==> src/rtl/pipe_reg_pkg.sv <==
// Shared types for the elastic pipeline stage register.
// The encoding doubles as the entry count, so occupancy is read straight off the state.
package pipe_reg_pkg;

  typedef enum logic [1:0] {
    PR_EMPTY = 2'd0,
    PR_ONE   = 2'd1,
    PR_TWO   = 2'd2
  } pipe_reg_state_e;

endpackage

==> src/rtl/pipe_stage_reg.sv <==
// Elastic pipeline register with valid/ready handshake, flush-to-NOP and an optional skid entry.
// With SKID_EN=1 upstream ready comes from a flop; with SKID_EN=0 it is combinational from dn_ready_i.
module pipe_stage_reg
  import pipe_reg_pkg::*;
#(
  parameter int unsigned           DATA_WIDTH  = 64,
  parameter logic [DATA_WIDTH-1:0] RESET_VALUE = '0,
  parameter logic [DATA_WIDTH-1:0] NOP_VALUE   = '0,
  parameter bit                    SKID_EN     = 1'b1
) (
  input  logic                  clk,
  input  logic                  rst_n,
  input  logic                  flush_i,
  input  logic                  up_valid_i,
  input  logic [DATA_WIDTH-1:0] up_data_i,
  output logic                  up_ready_o,
  output logic                  dn_valid_o,
  output logic [DATA_WIDTH-1:0] dn_data_o,
  input  logic                  dn_ready_i,
  output logic [1:0]            occupancy_o
);

  pipe_reg_state_e       state_q;
  pipe_reg_state_e       state_d;
  logic [DATA_WIDTH-1:0] main_q;
  logic                  up_xfer;
  logic                  dn_xfer;

  assign up_xfer     = up_valid_i & up_ready_o;
  assign dn_xfer     = dn_valid_o & dn_ready_i;
  assign dn_valid_o  = (state_q != PR_EMPTY);
  assign dn_data_o   = main_q;
  assign occupancy_o = state_q;

  if (SKID_EN) begin : g_skid
    logic [DATA_WIDTH-1:0] skid_q;
    logic                  ready_q;
    logic                  load_main_up;
    logic                  load_main_skid;
    logic                  load_skid;

    always_comb begin
      state_d        = state_q;
      load_main_up   = 1'b0;
      load_main_skid = 1'b0;
      load_skid      = 1'b0;
      if (flush_i) begin
        state_d = PR_EMPTY;
      end else begin
        unique case (state_q)
          PR_EMPTY: begin
            if (up_xfer) begin
              state_d      = PR_ONE;
              load_main_up = 1'b1;
            end
          end
          PR_ONE: begin
            if (up_xfer && dn_xfer) begin
              load_main_up = 1'b1;
            end else if (up_xfer) begin
              state_d   = PR_TWO;
              load_skid = 1'b1;
            end else if (dn_xfer) begin
              state_d = PR_EMPTY;
            end
          end
          PR_TWO: begin
            if (dn_xfer) begin
              state_d        = PR_ONE;
              load_main_skid = 1'b1;
            end
          end
          default: state_d = PR_EMPTY;
        endcase
      end
    end

    // Ready is registered from next state so upstream never sees a comb path from downstream.
    always_ff @(posedge clk or negedge rst_n) begin
      if (!rst_n) begin
        state_q <= PR_EMPTY;
        main_q  <= RESET_VALUE;
        skid_q  <= NOP_VALUE;
        ready_q <= 1'b1;
      end else begin
        state_q <= state_d;
        ready_q <= (state_d != PR_TWO);
        if (flush_i) begin
          main_q <= NOP_VALUE;
          skid_q <= NOP_VALUE;
        end else begin
          if (load_main_up) begin
            main_q <= up_data_i;
          end else if (load_main_skid) begin
            main_q <= skid_q;
          end
          if (load_skid) begin
            skid_q <= up_data_i;
          end
        end
      end
    end

    assign up_ready_o = ready_q;

  end else begin : g_noskid
    logic load_main_up;

    assign up_ready_o = (state_q == PR_EMPTY) | dn_ready_i;

    always_comb begin
      state_d      = state_q;
      load_main_up = 1'b0;
      if (flush_i) begin
        state_d = PR_EMPTY;
      end else if (up_xfer) begin
        state_d      = PR_ONE;
        load_main_up = 1'b1;
      end else if (dn_xfer) begin
        state_d = PR_EMPTY;
      end
    end

    always_ff @(posedge clk or negedge rst_n) begin
      if (!rst_n) begin
        state_q <= PR_EMPTY;
        main_q  <= RESET_VALUE;
      end else begin
        state_q <= state_d;
        if (flush_i) begin
          main_q <= NOP_VALUE;
        end else if (load_main_up) begin
          main_q <= up_data_i;
        end
      end
    end
  end

  // A stalled payload must not change under the consumer unless the stage is being flushed.
  a_stall_stable : assert property (@(posedge clk) disable iff (!rst_n)
    (dn_valid_o && !dn_ready_i && !flush_i) |=> (dn_valid_o && $stable(dn_data_o)));

  a_two_not_ready : assert property (@(posedge clk) disable iff (!rst_n)
    !(state_q == PR_TWO && up_ready_o));

endmodule
==> config.mk <==
export PLATFORM = ihp-sg13g2
export DESIGN_NAME = pipe_stage_reg
export DESIGN_NICKNAME = d
export VERILOG_FILES = /design/src/rtl/pipe_reg_pkg.sv /design/src/rtl/pipe_stage_reg.sv
export SDC_FILE = /design/constraint.sdc
export NUM_CORES = 1
export LEC_CHECK = 0
export ABC_CLOCK_PERIOD_IN_PS = 2750
export BUFFER_PORTS_ARGS = -buffer_cell sg13g2_buf_2
export CORE_UTILIZATION = 25
export CTS_CLUSTER_SIZE = 8
export DETAILED_ROUTE_END_ITERATION = 12
export HOLD_SLACK_MARGIN = 0.02
export PLACE_DENSITY = 0.53
export SYNTH_ARGS = -nofsm -noshare
export SYNTH_HDL_FRONTEND = slang
export SYNTH_SLANG_ARGS = --single-unit
==> constraint.sdc <==
create_clock -name clk -period 2.75 [get_ports clk]
set_input_delay 0.275 -clock clk [delete_from_list [all_inputs] [get_ports clk]]
set_output_delay 0.275 -clock clk [all_outputs]
set_load 0.05 [all_outputs]
==> impl_metrics.tcl, run 1 <==
set metrics [dict create \
    period_needed_ns 1.68 \
    synth.area.top_cells "dfrbpq_1 56%, nand2_1 8.0%, a221oi_1 7.9%, a21oi_2 6.9%, inv_1 6.1%" \
    multi_input_area_um2 3500 \
    period_share_pct 61.2 \
    drt_pass1_iterations 4 \
    relSlewSlack_pct 82.7 \
    wl_metal2_um 13800 \
    failed_checks "fanout limit" \
    dp_hpwl_um 19400 \
    status "finished with violations" \
    seqPwrFrac_pct 48.2 \
    setup_viol_count_final 0 \
    required_ns 2.97 \
    comb_power_share_pct 9.0 \
    ctsHtreeMaxLevel 5 \
    dp.cells 825 \
    path_cells "inv_2 -> nor3_2 -> buf_2 -> buf_2 -> buf_1 -> a21oi_2 -> a221oi_1" \
    nWellTaps 0 \
    critPathTopFamily "buffers and inverters" \
    tightest_slew_ns 0.433 \
    drv_slew 0 \
    start_util_pct 25.4 \
    synthToLayoutAreaGrowth_pct 26.4 \
    p_switching_mw 1.09 \
    ios 137 \
    regArea_um2 6420 \
    coreArea_um2 45400 \
    grt_max_degree 17 \
    power_density_nw_per_um2 391 \
    reg2reg_depth 7 \
    intPower_mw 4.61 \
    grt_pass1_vias 5471 \
    power_mw 5.71 \
    viasPerCell 5.59 \
    die_area_um2 62400 \
    grt_first_pass_wirelength_um 38100 \
    cp-start-kind "register" \
    antenna_found_initial 0 \
    p_leak_nw 2020 \
    highest_layer "Metal4" \
    synth_top_area_share_pct 55.6 \
    yosysTopAreaCell "dfrbpq_1" \
    yosysMostFrequentCell "dfrbpq_1" \
    ir_worst_vdd_mv 5.03 \
    clock_path_buffers 3 \
    instances_no_fill 908 \
    yosys_warnings 1 \
    syn_inst 647 \
    die_h_um 250 \
    synth_cell_type_count 26 \
    crit_type "reg -> reg" \
    num_vias 5075 \
    crit_path_top_delay_cell "dfrbpq_1" \
    finalHoldViolCount 0 \
    overflow 0 \
    drt-initial-drc-count 264 \
    cts_tree "done" \
    clkTransAtPathRegs_ns 0.02 \
    path_buf_inv 4 \
    postRouteAntennaNets 0 \
    fanout_violations 1 \
    min_path_type "in -> reg" \
    maxCapViolations 0 \
    critPathMaxStageDelay_ns 0.28 \
    yosys-top-cells-count "131 x dfrbpq_1, 129 x inv_1, 127 x nand2_1" \
    synth-seq-area-share_pct 55.6 \
    tns_ns 0 \
    cts_made_buffers 49 \
    post_drt_wl_per_cell_um 27.5 \
    swShare_pct 19.1 \
    cts_root_buf "buf_8" \
    p_clk_share_pct 42.8 \
    io_buffers 136 \
    hold_path_depth 3 \
    grt_usage_pct 5.37 \
    fin_nets 976 \
    cp.depth 7 \
    drive_above_1_share_pct 28.0 \
    diodes 0 \
    drc_errors 0 \
    nFillCells 2991 \
    die_width_um 250 \
    crit_path_max_fanout 8 \
    synth_seq_cells 131 \
    synth.avg_cell_area_um2 17.8 \
    rsz0062_at_grt "no" \
    cp-end-kind "register" \
    drt_wl_total_um 25000 \
    rows 56 \
    netlist_area_um2 11500 \
    ys.flop_type "dfrbpq_1" \
    crit_arrival_ns 1.90 \
    place_congestion 0.490 \
    route.metal3.wl_um 11000 \
    clk_latency_ns 0.38 \
    fmax_mhz 594 \
    routed-wl-metal4_um 132 \
    cpMostUsedCell "buf_2" \
    fin_skew_ns 0.0220 \
    synth_nets 716 \
    clkSinkCount 131 \
]
-- per-layer routing --
| layer | vias up | GRT usage, % |
|---|---|---|
| Metal2 | 2267 | 13.1 |
| Metal1 | 2773 | - |
| Metal5 | - | 0 |
| Metal3 | 35 | 8.78 |
| Metal4 | 0 | 0 |
-- sequential cells by signal, indices dropped and copies added (netlist names) --
| signal | count |
|---|---|
| g_skid.skid_q | 64 |
| occupancy_o | 2 |
| up_ready_o | 1 |
| dn_data_o | 64 |
-- worst paths after layout --
| kind | start | to | slack [ns] |
|---|---|---|---|
| max in group asynchronous | rst_n | dn_data_o[34] | 1.75 |
| max | occupancy_o[1] | dn_data_o[1] | 1.07 |
| min reg2reg | g_skid.skid_q[41] | g_skid.skid_q[41] | 0.30 |
| max reg2reg | occupancy_o[1] | dn_data_o[1] | 1.07 |
| min | up_data_i[18] | g_skid.skid_q[18] | 0.08 |
| min in group asynchronous | rst_n | dn_data_o[28] | 0.12 |
-- worst reg2reg max path, stage by stage (launching register included) --
cell	delay, ns
dfrbpq_1	0.28
inv_2	0.09
nor3_2	0.21
buf_2	0.24
buf_2	0.19
buf_1	0.27
a21oi_2	0.12
a221oi_1	0.14
-- stage by stage --
| step | instance area (um2) | util (%) | hold WS [ns] | setup WS (ns) |
|---|---|---|---|---|
| finish | 14600 | 32.1 | 0.0838 | 1.07 |
| global route | 14600 | 32.1 | 0.0273 | 0.847 |
| CTS | 14100 | 31.0 | 0.0461 | 1.05 |
| detailed placement | 12600 | 27.6 | 0.290 | 0.997 |
| global placement | 12600 | 27.6 | 0.289 | 1.05 |
| floorplan | 11500 | - | 0.276 | 1.61 |
-- area by class of cell --
| type | count | area share (%) |
|---|---|---|
| sequential | 131 | 44.0 |
| multi-input combinational | 335 | 24.0 |
| timing repair buffer | 260 | 16.7 |
| clock buffer | 49 | 10.3 |
| inverter | 130 | 4.86 |
| clock inverter | 3 | 0.112 |
-- cell usage in the layout, fill, tap and decap left out, types with 2 or more instances in the layout --
cell	synthesis	routed
a21oi_1	9	9
a221oi_1	63	63
buf_2	2	145
nor2_1	2	2
dfrbpq_1	131	131
buf_1	14	83
inv_1	129	132
buf_16	7	16
or2_1	3	3
o21ai_1	64	64
nor3_1	2	2
nand2_1	127	127
dlygate4sd3_1	0	31
buf_8	8	33
a21oi_2	55	55
-- power by group through the flow --
stage / registers, mW / logic, mW / clock network [mW]
after floorplan: 2.90 / 0.211 / 0
final: 2.75 / 0.511 / 2.44
after global routing: 2.76 / 0.560 / 2.60
after CTS: 2.75 / 0.493 / 2.47
after global placement: 2.77 / 0.490 / 0
after detailed placement: 2.77 / 0.492 / 0
-- cell families (layout without fill, tap and decap cells) --
kind of cell           after synthesis  in the layout  share of synthesized area [%]
multiplexers                         1              1                          0.157
XOR/XNOR                             1              1                          0.126
flip-flops                         131            131                           55.6
AO/OA/AOI/OAI                      191            191                           20.6
buffers and inverters              181            442                           14.1
AND/OR/NAND/NOR                    142            142                           9.45
-- timing repair --
action                    CTS  global route
hold endpoints to repair    0            48
setup buffers               0             0
hold buffers                0            31
resized for setup           0             0
Power figures use the tool's default switching activity.
==> inputs of run 2 (changes only) <==
--- a/config.mk
+++ b/config.mk
@@ -5,7 +5,7 @@
 export SDC_FILE = /design/constraint.sdc
 export NUM_CORES = 1
 export LEC_CHECK = 0
-export ABC_CLOCK_PERIOD_IN_PS = 2750
+export ABC_CLOCK_PERIOD_IN_PS = 1700
 export BUFFER_PORTS_ARGS = -buffer_cell sg13g2_buf_2
 export CORE_UTILIZATION = 25
 export CTS_CLUSTER_SIZE = 8
==> constraint.sdc (replaced) <==
create_clock -name clk -period 1.7 [get_ports clk]
set_input_delay 0.17 -clock clk [delete_from_list [all_inputs] [get_ports clk]]
set_output_delay 0.17 -clock clk [all_outputs]
set_load 0.05 [all_outputs]
==> run 2 against run 1 <==
Net effect: the flow still finishes with violations (fanout limit); hold slack got worse by 0.030 ns; sequential power is 62% higher; final area is 5.1% higher; clock-buffer cell count unchanged; utilization rose by 1.6 points; combinational power up 75%; critical path depth down 1; flip-flop and latch count is the same; worst setup slack lost 0.69 ns; clock power up 61%; wire length rose by 1.6%; maximum frequency grew 27%; critical endpoint is now dn_data_o[56]; highest routed layer unchanged.
==> impl_metrics.tcl, run 2 (synthesized netlist as in run 1, its figures left out) <==
set metrics [dict create \
    status "finished with violations" \
    failed_checks "fanout limit" \
    rsz0062_at_grt "no" \
    p_leak_nw 1980 \
    maxCapViolations 0 \
    min_path_type "in -> reg" \
    regArea_um2 6420 \
    die_h_um 250 \
    crit_path_max_fanout 8 \
    tns_ns 0 \
    wl_metal2_um 14200 \
    required_ns 1.92 \
    grt_usage_pct 5.51 \
    place_area_um2 12800 \
    r2r-end "dn_data_o[56]" \
    layout_commonest_cell "buf_2" \
    routed-wl-metal4_um 155 \
    antenna_found_initial 0 \
    ios 137 \
    nWellTaps 0 \
    multi_input_area_um2 3500 \
    drt_wl_total_um 25400 \
    clkTransAtPathRegs_ns 0.02 \
    drive_above_1_share_pct 27.5 \
    dp_hpwl_um 19300 \
    hold-path-endpoint "up_ready_o" \
    fin_area_um2 15300 \
    p_switching_mw 1.76 \
    fanout_violations 1 \
    crit_arrival_ns 1.55 \
    final_cell_mix "152 x buf_2, 132 x inv_1, 131 x dfrbpq_1" \
    cp-start-kind "register" \
    cp-end-kind "register" \
    swShare_pct 19.0 \
    drt_pass1_iterations 4 \
    grt_max_degree 17 \
    dp_slack_ns 0.311 \
    die_width_um 250 \
    num_vias 5300 \
    overflow 0 \
    fin_nets 1027 \
    route.metal3.wl_um 11000 \
    place_congestion 0.489 \
    grt_use_metal2_pct 13.6 \
    io_buffers 136 \
    p_clk_share_pct 42.4 \
    r2r_slack_ns 0.37 \
    drt-initial-drc-count 235 \
    cts_root_buf "buf_8" \
    power_mw 9.28 \
    clk_latency_ns 0.37 \
    tightest_slew_ns 0.252 \
    post_drt_wl_per_cell_um 26.4 \
    hold_path_depth 3 \
    relSlewSlack_pct 90.0 \
    fin_skew_ns 0.00488 \
    fmax_mhz 754 \
    viasPerCell 5.53 \
    clock_path_buffers 3 \
    clkSinkCount 131 \
    reg2reg_depth 6 \
    r2r_start "occupancy_o[1]" \
    period_needed_ns 1.33 \
    grt_first_pass_wirelength_um 39700 \
    crit_type "reg -> reg" \
    diodes 0 \
    min_from "dn_ready_i" \
    drv_slew 0 \
    cts_tree "done" \
    synthToLayoutAreaGrowth_pct 32.9 \
    nFillCells 2982 \
    postRouteAntennaNets 0 \
    finalHoldViolCount 0 \
    grt_util_metal3_pct 8.89 \
    grt_pass1_vias 5915 \
    start_util_pct 25.4 \
    ctsHtreeMaxLevel 5 \
    period_share_pct 78.0 \
    cts_made_buffers 49 \
    die_area_um2 62400 \
    setup_viol_count_final 0 \
    gr-usage-metal4_pct 0 \
    seqPwrFrac_pct 48.0 \
    comb_power_share_pct 9.7 \
    intPower_mw 7.52 \
    ir_worst_vdd_mv 9.55 \
    busiest_layer "Metal2" \
    fin_ws_ns 0.373 \
    coreArea_um2 45400 \
    drc_errors 0 \
    rows 56 \
    power_density_nw_per_um2 605 \
]
-- run 2: cell count changes in the layout (fill, tap and decap cells not counted) --
cell,before,now
buf_1,83,90
buf_2,145,152
dlygate4sd3_1,31,65
buf_4,1,0
buf_8,33,37
-- run 2: layout make-up --
| class | instances | share of cell area (%) |
|---|---|---|
| timing repair buffer | 311 | 20.8 |
| clock buffer | 49 | 9.81 |
| clock inverter | 3 | 0.106 |
| sequential | 131 | 41.9 |
| inverter | 130 | 4.63 |
| multi-input combinational | 335 | 22.8 |
-- run 2: critical path, stage by stage (launching register included) --
cell      delay [ns]
dfrbpq_1        0.24
inv_2           0.07
nor3_2          0.13
buf_1           0.23
buf_1           0.27
a21oi_2         0.10
a221oi_1        0.14
-- run 2: worst max path at each step --
stage                   start            end  slack (ns)  cells after the start
4_1_cts        occupancy_o[0]  dn_data_o[19]        0.35                      6
3_3_place_gp       dn_ready_i  dn_data_o[22]        0.34                      7
2_1_floorplan  occupancy_o[0]  dn_data_o[40]        0.56                      6
3_5_place_dp       dn_ready_i  dn_data_o[35]        0.31                      8
6_report       occupancy_o[1]  dn_data_o[56]        0.37                      6
5_1_grt        occupancy_o[1]  dn_data_o[56]        0.23                      6
-- run 2: routing by layer --
metal,part of all wire [%],vias up
Metal1,-,2872
Metal2,56,2393
Metal3,44,35
Metal4,0.61,0
Metal5,0,-
-- run 2: repair_timing --
| item | CTS | global route |
|---|---|---|
| endpoints found under the hold margin | 128 | 0 |
| gates resized for setup | 0 | 0 |
| hold buffers | 65 | 0 |
| setup buffers | 0 | 0 |
-- run 2: power by group through the flow --
stage               logic [mW]  registers, mW  clock network, mW
floorplan                0.340           4.69                  0
global placement         0.817           4.48                  0
detailed placement       0.816           4.48                  0
CTS                      0.911           4.45               3.98
global route             0.977           4.46               4.15
finish                   0.896           4.45               3.93
-- run 2: through the flow --
| stage | hold WS, ns | util [%] | cells |
|---|---|---|---|
| detailed placement | 0.290 | 28.1 | 842 |
| global route | 0.0368 | 33.8 | 959 |
| global placement | 0.288 | 28.1 | 842 |
| CTS | 0.0365 | 33.8 | 959 |
| floorplan | 0.266 | - | 647 |
| finish | 0.0542 | 33.8 | 959 |
